<file path="src/rtl/vi_mult_pkg.sv">
// Shared types and constants for the multiply-pipe issue controller.
package vi_mult_pkg;
  localparam int MULT_STAGES = 5;
  localparam int REG_AW      = 5;

  // One in-flight multiply as seen by the issue logic.
  typedef struct packed {
    logic              valid;
    logic [REG_AW-1:0] rd;
    logic              we;
  } stage_t;

  // Population count of valid stages (0..MULT_STAGES).
  function automatic logic [2:0] count_valid(input stage_t [MULT_STAGES-1:0] s);
    logic [2:0] n;
    n = '0;
    for (int k = 0; k < MULT_STAGES; k++) n = n + 3'(s[k].valid);
    return n;
  endfunction
endpackage

</file>
<file path="src/rtl/mult_hazard_cmp.sv">
// Compares one register address against every multiply stage entry.
// match[k] is set when stage k+1 holds a live write to a nonzero addr.
module mult_hazard_cmp
  import vi_mult_pkg::*;
(
  input  logic [REG_AW-1:0]            addr,
  input  stage_t [MULT_STAGES-1:0]     stages,
  output logic [MULT_STAGES-1:0]       match
);

  for (genvar k = 0; k < MULT_STAGES; k++) begin : g_stg
    assign match[k] = (addr != '0) && stages[k].valid && stages[k].we &&
                      (stages[k].rd == addr);
  end

endmodule

</file>
<file path="src/rtl/mult_pipe_ctrl.sv">
// Issue/hazard controller for a 5-stage multiply pipe sharing the
// register-file write port with a fixed-latency ALU.
// Optional macro VI_MULT_FWD_EN: a source matching only stage 5 is
// bypassed instead of stalling; otherwise forward outputs are tied low.
module mult_pipe_ctrl
  import vi_mult_pkg::*;
#(
  parameter int ALU_WB_LAT = 3
) (
  input  logic                   clk_i,
  input  logic                   rsn_i,
  input  logic                   issue_valid_i,
  input  logic                   issue_is_mult_i,
  input  logic [REG_AW-1:0]      issue_rd_i,
  input  logic [REG_AW-1:0]      issue_rs1_i,
  input  logic [REG_AW-1:0]      issue_rs2_i,
  input  logic                   issue_we_i,
  input  logic                   flush_i,
  output logic                   issue_ready_o,
  output logic [MULT_STAGES-1:0] mult_kill_o,
  output logic                   wb_sel_mult_o,
  output logic                   fwd_mult5_rs1_o,
  output logic                   fwd_mult5_rs2_o,
  output logic [2:0]             inflight_cnt_o,
  output logic                   mult_busy_o
);

  // Stage whose write lands in the same cycle as an ALU issued now.
  localparam int WP_IDX = MULT_STAGES - ALU_WB_LAT - 1;

`ifdef VI_MULT_FWD_EN
  localparam logic [MULT_STAGES-1:0] RAW_MASK = 5'b01111;
`else
  localparam logic [MULT_STAGES-1:0] RAW_MASK = 5'b11111;
`endif

  stage_t [MULT_STAGES-1:0]             stg;
  logic   [2:0][REG_AW-1:0]             cmp_addr;
  logic   [2:0][MULT_STAGES-1:0]        cmp_match;
  logic                                 raw_hz, waw_hz, wport_hz, accept;

  // index 0: rs1, 1: rs2, 2: rd (WAW)
  assign cmp_addr = {issue_rd_i, issue_rs2_i, issue_rs1_i};

  for (genvar i = 0; i < 3; i++) begin : g_cmp
    mult_hazard_cmp u_cmp (
      .addr   (cmp_addr[i]),
      .stages (stg),
      .match  (cmp_match[i])
    );
  end

  assign raw_hz   = |((cmp_match[0] | cmp_match[1]) & RAW_MASK);
  assign waw_hz   = issue_we_i && (|cmp_match[2]);
  assign wport_hz = !issue_is_mult_i && issue_we_i && (issue_rd_i != '0) &&
                    stg[WP_IDX].valid && stg[WP_IDX].we;

  assign issue_ready_o = rsn_i && !flush_i && !raw_hz && !waw_hz && !wport_hz;
  assign accept        = issue_valid_i && issue_ready_o && issue_is_mult_i;

`ifdef VI_MULT_FWD_EN
  assign fwd_mult5_rs1_o = issue_valid_i && cmp_match[0][MULT_STAGES-1];
  assign fwd_mult5_rs2_o = issue_valid_i && cmp_match[1][MULT_STAGES-1];
`else
  assign fwd_mult5_rs1_o = 1'b0;
  assign fwd_mult5_rs2_o = 1'b0;
`endif

  // Stage 5 is never killed: its write is already committed this cycle.
  assign mult_kill_o    = {1'b0, {(MULT_STAGES-1){flush_i && rsn_i}}};
  assign wb_sel_mult_o  = stg[MULT_STAGES-1].valid && stg[MULT_STAGES-1].we;
  assign inflight_cnt_o = count_valid(stg);
  assign mult_busy_o    = inflight_cnt_o != '0;

  // Stage tracker: shifts every cycle; flush empties stages 1..4 so
  // nothing reaches stage 5 on the following cycle.
  always_ff @(posedge clk_i or negedge rsn_i) begin
    if (!rsn_i) begin
      stg <= '0;
    end else begin
      if (accept) begin
        stg[0].valid <= 1'b1;
        stg[0].rd    <= issue_rd_i;
        stg[0].we    <= issue_we_i && (issue_rd_i != '0);
      end else begin
        stg[0] <= '0;
      end
      for (int k = 1; k < MULT_STAGES; k++)
        stg[k] <= flush_i ? '0 : stg[k-1];
    end
  end

endmodule
</file>
<file path="config.mk">
export PLATFORM = asap7
export DESIGN_NAME = mult_pipe_ctrl
export DESIGN_NICKNAME = d
export VERILOG_FILES = /design/src/rtl/vi_mult_pkg.sv /design/src/rtl/mult_hazard_cmp.sv /design/src/rtl/mult_pipe_ctrl.sv
export SDC_FILE = /design/constraint.sdc
export NUM_CORES = 1
export LEC_CHECK = 0
export BUFFER_PORTS_ARGS = -buffer_cell BUFx2_ASAP7_75t_R
export CAP_MARGIN = 30
export CORE_ASPECT_RATIO = 1.2
export CORE_MARGIN = 1
export CORE_UTILIZATION = 60
export CORNER = TC
export CTS_CLUSTER_SIZE = 14
export DETAILED_ROUTE_END_ITERATION = 8
export PLACE_DENSITY = 0.83
export SKIP_LAST_GASP = 1
export SLEW_MARGIN = 20
export SYNTH_ARGS = -nofsm -noshare
export SYNTH_HDL_FRONTEND = slang
export SYNTH_SLANG_ARGS = --single-unit
</file>
<file path="constraint.sdc">
# times in ps, capacitances in fF
create_clock -name clk_i -period 520 [get_ports clk_i]
set_clock_uncertainty 10 [all_clocks]
set_input_delay 26 -clock clk_i [delete_from_list [all_inputs] [get_ports clk_i]]
set_output_delay 26 -clock clk_i [all_outputs]
set_load 1 [all_outputs]
</file>
==> results of run 1 <==
[kinds of logic (layout without fill, tap and decap cells)]
family                   count (synthesis)  after routing  synth area share
AND/OR/NAND/NOR                         81             81             0.207
other                                    2             38           0.00236
XOR/XNOR                                74             74             0.321
flip-flops                              35             35             0.359
adder cells (fa/ha/maj)                  2              2            0.0110
buffers and inverters                   34             57            0.0658
AO/OA/AOI/OAI                           10             10            0.0339
[worst max-delay path, stage by stage (launching register included)]
cell and delay [ps]:
DFFASRHQNx1 85, XNOR2x2 43, OR4x1 38, OR4x1 37
AND4x1 19, OA211x2 41, AND2x2 26, BUFx2 20
[routing by layer]
metal	part of all wire	up-vias
M7	0	-
M6	0	0
M5	0.035	0
M4	0.083	23
M3	0.55	123
M2	0.33	1264
M1	-	847
[final timing paths]
path	startpoint	endpoint	slack, ps	cells past startpoint
max in group asynchronous	rsn_i	stg[28]	455	3
setup / recovery	stg[19]	issue_ready_o	122	7
min in group clk_i	issue_is_mult_i	stg[0]	7	3
setup reg to reg	stg[5]	stg[6]	187	7
hold / removal	rsn_i	stg[19]	6	3
hold reg to reg	stg[21]	stg[28]	44	1
[repair_timing]
| action | in CTS | in global routing |
|---|---|---|
| hold buffers | 9 | 0 |
| setup endpoints to repair | 0 | 0 |
| endpoints found under the hold margin | 34 | 0 |
[stage by stage]
step           instance area [um^2]   util  cells
6_report                       42.0  0.704    359
3_3_place_gp                   40.6  0.681    342
2_1_floorplan                  38.6      -    274
3_5_place_dp                   40.6  0.681    342
4_1_cts                        42.0  0.704    359
5_1_grt                        42.0  0.704    359
[cell usage after synthesis, drive strengths merged]
cell	n	area, um^2
XOR2	58	9.30
DFFASRHQN	35	13.3
NOR2	31	2.71
BUF	25	2.04
XNOR2	16	2.57
AND3	14	1.22
INV	9	0.394
AND4	8	0.875
AND2	7	0.612
AND5	7	0.816
OR4	5	0.510
OR5	4	0.481
AO32	3	0.350
NAND2	3	0.262
FA	2	0.408
OA211	2	0.233
OR3	2	0.175
AO21	1	0.0875
AOI211	1	0.175
AOI22	1	0.146
OA22	1	0.146
OAI21	1	0.117
TIEHI	1	0.0437
TIELO	1	0.0437
[cell type report]
type,instances,area [um^2]
tie,38,1.66
inverter,9,0.394
sequential,35,13.3
clock buffer,8,0.714
tap,62,1.81
multi-input combinational,167,21.2
timing repair buffer,40,2.93
fill,310,17.7
[power groups by stage]
stage,registers (uW),logic (uW),clock network (uW)
5_1_grt,45.2,35.7,49.8
2_1_floorplan,46.6,28.9,0
6_report,45.2,34.3,46.8
3_5_place_dp,46.8,33.0,0
3_3_place_gp,46.8,32.7,0
4_1_cts,45.2,34.2,47.4
==> metrics, run 1 <==
status finished, final reports clean; Yosys Warn Count 1; GR Util M3 0.200; worst skew pair latency 51 ps; Place WS about 190 ps; Post-layout nets between 300 and 400; gr usage total 0.0887; WHS 5.98 ps; largest register by flop count stg; startpoint types flop; Worst Tran Pin Value 161 ps; I/O Buffers 30; RSZ-0062 raised after global routing no; Worst Path Arrival between 300 and 400 ps; DRC 0; GRT M2 Usage 0.181; H-tree lvl count 2; grt ovf 0; combinational power share 0.272; Max-Cap Viols 0; Die X just over 9 um; commonest non-fill, non-tap cell in the layout XOR2x2; most utilized layer in the global route result M3; Fin Setup TNS 0 ps; GP Congestion 0.561; vias in the first global route approximately 2200; Final Cycle Share 0.765; global-route wire length before repair 1.07 mm; CORE AREA 59.7 um^2; M2 Routed Length roughly 220 um; total power between 100 and 150 uW; Post-CTS Setup Bufs 0; relative slew slack 0.496; Post-Syn Instances ~240; syn_area_per_cell approximately 0.16 um^2; most frequent cells in the layout XOR2x2, BUFx2, DFFASRHQNx1, TIEHIx1, NOR2x1; vias per inst 6.29; endpoints failing hold 0; Final Setup Violations 0; Switching Share 0.335; clk sink count 35; largest net degree at the start of global routing 37; n_diodes 0; Unique masters post-synth 29; Die Y ~11 um; area grow syn2layout 13.5%; ANT nets after route 0; CTS tree built; DR iter-0 viols 38; Top Registers stg (35); maximum VDD drop 0.791 mV; Crit Path Class flop to primary output; Worst Hold Class primary input to asynchronous set/reset pin; Max Fclk between 2000 and 3000 MHz; initial core utilization 0.620; crit path time final roughly 400 ps; Power Density 3010 nW/um^2; Clock power frac 0.371; clock-pin slew on the worst setup and hold paths between 30 and 40 ps; total die area just under 100 um^2; Int Pwr between 80 and 90 uW; register area share after synthesis 0.359; share of cells above drive strength 1 0.461; Routed WL roughly 660 um; Setup WS post-layout 122 ps; largest buffer count on any clock path 2; CTS buffer count 5; CP endpoint kind primary output; routed length per instance between 1.5 and 2 um; Critical Path RT 484 ps; Root Driver BUFx2; Yosys reg bits 35; # resized after CTS 0; WL M3 ~370 um; Placement Rows 31; M4 GRT Util 0.0177; Critical Path Fanout Max 8; TritonRoute pass-1 iters 4; io pins 34; Largest register FFs 35; Post-DP HPWL between 500 and 600 um; Reg power frac 0.358; Slew Limit Fails 0; Cell Area, Synth roughly 37 um^2; routed wl M4 approximately 55 um; Switch Pwr around 42 uW; Leak about 0.026 uW; Vias 2257
Note: power is estimated with default switching activity, not from simulation.
==> run 2, diff against run 1 <==
--- a/config.mk
+++ b/config.mk
@@ -9,11 +9,11 @@
 export CAP_MARGIN = 30
 export CORE_ASPECT_RATIO = 1.2
 export CORE_MARGIN = 1
-export CORE_UTILIZATION = 60
+export CORE_UTILIZATION = 59
 export CORNER = TC
 export CTS_CLUSTER_SIZE = 14
 export DETAILED_ROUTE_END_ITERATION = 8
-export PLACE_DENSITY = 0.83
+export PLACE_DENSITY = 0.82
 export SKIP_LAST_GASP = 1
 export SLEW_MARGIN = 20
 export SYNTH_ARGS = -nofsm -noshare
==> constraint.sdc (replaced) <==
# times in ps, capacitances in fF
create_clock -name clk_i -period 381 [get_ports clk_i]
set_clock_uncertainty 10 [all_clocks]
set_input_delay 19.05 -clock clk_i [delete_from_list [all_inputs] [get_ports clk_i]]
set_output_delay 19.05 -clock clk_i [all_outputs]
set_load 1 [all_outputs]
==> run 2 against run 1 <==
Net effect: non-clock buffer count rose by 34; critical endpoint unchanged; hold slack got worse by 3.9 ps; count of clock-buffer cells in the layout fell by 2; combinational power rose by 46%; via count rose by 9.2%; cell count rose by 9.5%; highest routed layer unchanged; die area rose by 1.4%.
==> metrics, run 2 (synthesized netlist as in run 1, its figures left out) <==
n_diodes 0 (unchanged); final core occ 0.747 (+0.0432); worst skew pair latency 53 ps (+2 ps); Die Y 10.7 um (+0.70%); global-route wire length before repair 1.14 mm (+6.5%); total die area 98.5 um^2 (+1.4%); CTS buffer count 5 (unchanged); vias in the first global route 2352 (+6.4%); Largest register FFs 35 (unchanged); TritonRoute pass-1 iters 2 (-2); # resized after CTS 0 (unchanged); Critical Path Fanout Max 3 (-5); CP endpoint kind primary output; clk sink count 35 (unchanged); Power Density 3960 nW/um^2 (+32%); largest net degree at the start of global routing 37 (unchanged); Slew Limit Fails 0 (unchanged); Final Setup Violations 0 (unchanged); Final Cycle Share 0.977; total power 178 uW (+41%); Vias 2464 (+9.2%); crit path time final 372 ps; Critical Path RT 352 ps (-132 ps); Max Fclk between 2000 and 3000 MHz; startpoint types flop; largest buffer count on any clock path 2 (unchanged); DR iter-0 viols 42 (+11%); Placement Rows 31 (unchanged); io pins 34 (unchanged); Setup WS post-layout 8.79 ps (-113 ps); vias per inst 6.27 (-0.27%); relative slew slack 0.663 (+0.168); H-tree lvl count 2 (unchanged); Max-Cap Viols 0 (unchanged); Worst Hold Class primary input to flop; share of cells above drive strength 1 0.517 (+0.0553); Crit Path Class flop to primary output; CP max stage cell DFFASRHQNx1; maximum VDD drop 1.28 mV (+62%); I/O Buffers 30 (unchanged); GP Congestion 0.543 (-3.2%); CTS tree built; ANT nets after route 0 (unchanged); Die X 9.23 um (+0.67%); Post-DP Area 40.7 um^2 (+0.22%); Post-layout nets 353 (+11%); CP cell instances BUFx3, XOR2x2, AND4x1, AND3x1, OA211x2, AOI211x1, AND2x2, BUFx2; gr usage total 0.0942 (+0.00543); CP max stage delay 78 ps (-6 ps); RSZ-0062 raised after global routing no; most frequent cells in the layout XOR2x2, BUFx2, DFFASRHQNx1, TIEHIx1, NOR2x1; Fin Setup TNS 0 ps (unchanged); Post-DP HPWL 524 um (+0.36%); clock-pin slew on the worst setup and hold paths 36 ps (+4 ps); initial core utilization 0.615 (-0.00466); Leak 0.0318 uW (+23%); CORE AREA 60.1 um^2 (+0.76%); largest register by flop count stg; Worst Tran Pin Value 108 ps (-53.7 ps); Top Registers stg (35); routed length per instance 1.91 um (+3.6%); DRC 0 (unchanged); Routed WL 751 um (+13%); status finished, final reports clean; endpoints failing hold 0 (unchanged); Root Driver BUFx2; area grow syn2layout 21.4%; grt ovf 0 (unchanged); Place WS 53.2 ps (-134 ps); commonest non-fill, non-tap cell in the layout XOR2x2; Final Cell Area 44.9 um^2 (+6.9%); Worst Path Arrival 343 ps (-19 ps)
-- run 2: timing repair --
item,4_1_cts,5_1_grt
cloned,0,0
endpoints found under the hold margin,42,7
hold buffers,12,3
setup buffers,21,6
pin swaps,0,1
setup endpoints to repair,1,2
-- run 2: through the flow --
step,hold WS (ps),std cells
after floorplan,-12.1,274
after global placement,39.1,343
after detailed placement,39.6,343
after CTS,0.112,384
after global routing,0.423,393
final,2.08,393
-- run 2: power breakdown --
group          total (uW)  internal, uW  switching (uW)
Sequential           61.1          60.0            1.13
Combinational        50.2          27.0            23.2
Clock                66.3          26.9            39.5
-- run 2: worst paths after layout --
check | start | to | slack (ps) | depth (start not counted)
setup / recovery | stg[15] | issue_ready_o | 9 | 8
max in group asynchronous | rsn_i | stg[25] | 311 | 4
hold reg to reg | stg[21] | stg[28] | 44 | 1
hold / removal | issue_is_mult_i | stg[6] | 2 | 4
min in group asynchronous | rsn_i | stg[19] | 16 | 4
setup reg to reg | stg[1] | stg[0] | 34 | 9
-- run 2: final cells by class --
type	instances	area, um^2
multi-input combinational	167	21.2
fill	276	15.2
sequential	35	13.3
timing repair buffer	74	5.82
tap	62	1.81
tie	38	1.66
clock buffer	6	0.569
inverter	9	0.394
clock inverter	2	0.175
-- run 2: per-layer routing --
metal,track usage,vias up,routed length (um)
M3,0.226,144,429
M5,0.0233,0,17
M2,0.183,1383,236
M6,0,0,0
M4,0.0197,22,67
M1,-,915,-
M7,0,-,0
-- run 2: critical path, delay by kind of cell, from the launching register on --
family / cells / cell delay (ps)
flip-flops: 1 / 78
AO/OA/AOI/OAI: 2 / 43
buffers and inverters: 2 / 50
AND/OR/NAND/NOR: 3 / 84
XOR/XNOR: 1 / 34
==> run 3, diff against run 2 <==
--- a/config.mk
+++ b/config.mk
@@ -9,11 +9,11 @@
 export CAP_MARGIN = 30
 export CORE_ASPECT_RATIO = 1.2
 export CORE_MARGIN = 1
-export CORE_UTILIZATION = 59
+export CORE_UTILIZATION = 55
 export CORNER = TC
 export CTS_CLUSTER_SIZE = 14
 export DETAILED_ROUTE_END_ITERATION = 8
-export PLACE_DENSITY = 0.82
+export PLACE_DENSITY = 0.77
 export SKIP_LAST_GASP = 1
 export SLEW_MARGIN = 20
 export SYNTH_ARGS = -nofsm -noshare
==> constraint.sdc (replaced) <==
# times in ps, capacitances in fF
create_clock -name clk_i -period 381 [get_ports clk_i]
set_clock_uncertainty 10 [all_clocks]
set_input_delay 76.2 -clock clk_i [delete_from_list [all_inputs] [get_ports clk_i]]
set_output_delay 76.2 -clock clk_i [all_outputs]
set_load 1 [all_outputs]
==> run 3 against run 2 <==
Net effect: the run now ends with negative setup slack unresolved; non-clock buffer count grew 6; global-route usage shrank 0.33 points; sequential share of layout area shrank 0.77 points; maximum frequency shrank 12%; flip-flop and latch count is the same; utilization shrank 3.1 points; cell area grew 2.7%; sequential power is essentially flat; wire length shrank 2.8%; count of clock-buffer cells in the layout grew 1; largest cell class unchanged; largest power group unchanged.
==> metrics, run 3 (synthesized netlist as in run 1, its figures left out) <==
Worst Hold Class primary input to flop; worst skew pair latency 52 ps (about the same); worst reg2reg path depth 9 (unchanged); Die Y 11.0 um (+2.9%); Post-DP HPWL 579 um (+10%); crit path time final 421 ps (+49.0 ps); startpoint types flop; largest net degree at the start of global routing 36 (-2.7%); area grow syn2layout 24.6%; register area 13.3 um^2 (unchanged); Worst Path Arrival 335 ps (-8 ps); largest register by flop count stg; Setup WS post-layout -40.2 ps (-49.0 ps); multi-input logic area 21.2 um^2 (unchanged); CP max stage cell DFFASRHQNx1; Critical Path Fanout Max 4 (+1); io pins 34 (unchanged); GRT M2 Usage 0.177 (-0.00666); initial core utilization 0.574 (-0.0408); RSZ-0062 raised after global routing yes; Post-layout nets 359 (+1.7%); Worst Tran Pin Value 107 ps (-0.926 ps); failing checks negative setup slack; Critical Path RT 295 ps (-57 ps); WHS 34.2 ps (+32.2 ps); Largest register FFs 35 (unchanged); Max Fclk 2370 MHz (-12%); CORE AREA 64.4 um^2 (+7.1%); Final Cycle Share 1.11 (+0.129); CTS tree built; DR iter-0 viols 19 (-55%); final core occ 0.716 (-0.0310); CTS buffer count 5 (unchanged); clk sink count 35 (unchanged); CP max stage delay 84 ps (+6 ps); vias in the first global route 2399 (+2.0%); GP Congestion 0.569 (+4.7%); Vias 2441 (-0.93%); TritonRoute pass-1 iters 3 (+1); DRC 0 (unchanged); Power Density 3920 nW/um^2 (-0.99%); vias per inst 6.09 (-2.9%); Hold Path Depth 2 (-2); routed length per instance 1.82 um (-4.7%); commonest non-fill, non-tap cell in the layout XOR2x2; n_diodes 0 (unchanged); grt ovf 0 (unchanged); Root Driver BUFx2; GR Util M3 0.207 (-0.0196); clock-pin slew on the worst setup and hold paths 34 ps (-2 ps); Max-Cap Viols 0 (unchanged); hold-fix buffer count after cts 0 (-12); M4 GRT Util 0.0267 (+0.00699); Slew Limit Fails 0 (unchanged); Leak 0.0336 uW (+5.7%); I/O Buffers 30 (unchanged); Die X 9.49 um (+2.8%); gr usage total 0.0908 (-0.00335); total die area 104 um^2 (+5.8%); Top Registers stg (35); Routed WL 730 um (-2.8%); most utilized layer in the global route result M3; Crit Path Class flop to primary output; CP cell instances XOR2x2, AND4x2, AND3x1, OAI21x1, OA211x2, AND2x2, BUFx3; largest buffer count on any clock path 2 (unchanged); status finished with violations; endpoints failing hold 0 (unchanged); Post-DP Area 44.0 um^2 (+8.2%); H-tree lvl count 2 (unchanged); relative slew slack 0.666 (+0.00289); maximum VDD drop 1.63 mV (+27%); Placement Rows 32 (+3.2%); ANT nets after route 0 (unchanged); Final Setup Violations 5 (+5); share of cells above drive strength 1 0.525 (+0.00861); global-route wire length before repair 1.17 mm (+2.4%); most frequent cells in the layout XOR2x2, BUFx3, DFFASRHQNx1, TIEHIx1, BUFx2; fillers 323 (+17%); CP endpoint kind primary output; Final Cell Area 46.1 um^2 (+2.7%)
[run 3: cell types whose count changed in the layout (fill, tap and decap cells not counted), sizes merged]
cell / before / now
BUF: 80 / 87
INV: 11 / 10
[run 3: worst paths after layout]
| kind | startpoint | slack (ps) | end |
|---|---|---|---|
| hold reg to reg | stg[21] | 44 | stg[28] |
| setup reg to reg | stg[17] | 53 | stg[4] |
| hold / removal | issue_valid_i | 34 | stg[6] |
| setup / recovery | stg[31] | -40 | issue_ready_o |
| max in group asynchronous | rsn_i | 283 | stg[23] |
| min in group asynchronous | rsn_i | 44 | stg[0] |
[run 3: final cells by class]
cell class,instances,share of cell area
Inverter,9,0.00854
Clock inverter,1,0.00190
Sequential cell,35,0.288
Tap cell,64,0.0405
Multi-Input combinational cell,167,0.460
Timing Repair Buffer,80,0.151
Tie cell,38,0.0361
Clock buffer,7,0.0139
[run 3: critical path, delay by kind of cell (launching register included)]
family / cells / cell delay (ps)
AO/OA/AOI/OAI: 2 / 52
XOR/XNOR: 1 / 43
buffers and inverters: 1 / 17
flip-flops: 1 / 84
AND/OR/NAND/NOR: 3 / 86
[run 3: stage by stage]
step / instances / setup slack [ps] / total power (uW) / setup TNS [ps]
floorplan: 274 / 0.218 / 104 / 0
global route: 401 / -50.1 / 187 / -151
finish: 401 / -40.2 / 181 / -73.7
CTS: 401 / -42.3 / 181 / -83.0
global placement: 379 / -9.86 / 116 / -9.86
detailed placement: 379 / -11.1 / 117 / -11.1
[run 3: timing repair]
item / in CTS / in global routing
pin swaps: 7 / 3
hold endpoints to repair: 0 / 0
endpoints found under the setup margin: 5 / 5
setup buffers: 14 / 0
resized for setup: 4 / 0
[run 3: per-layer routing]
layer | part of all wire | routed length, um
M7 | 0 | 0
M6 | 0 | 0
M5 | 0.032 | 23
M4 | 0.095 | 69
M3 | 0.56 | 411
M2 | 0.31 | 226
[run 3: where the power goes]
part / internal (uW) / switching, uW
Combinational: 30.4 / 23.9
Clock: 28.1 / 37.1
Sequential: 60.0 / 1.02
Total: 119 / 62.0
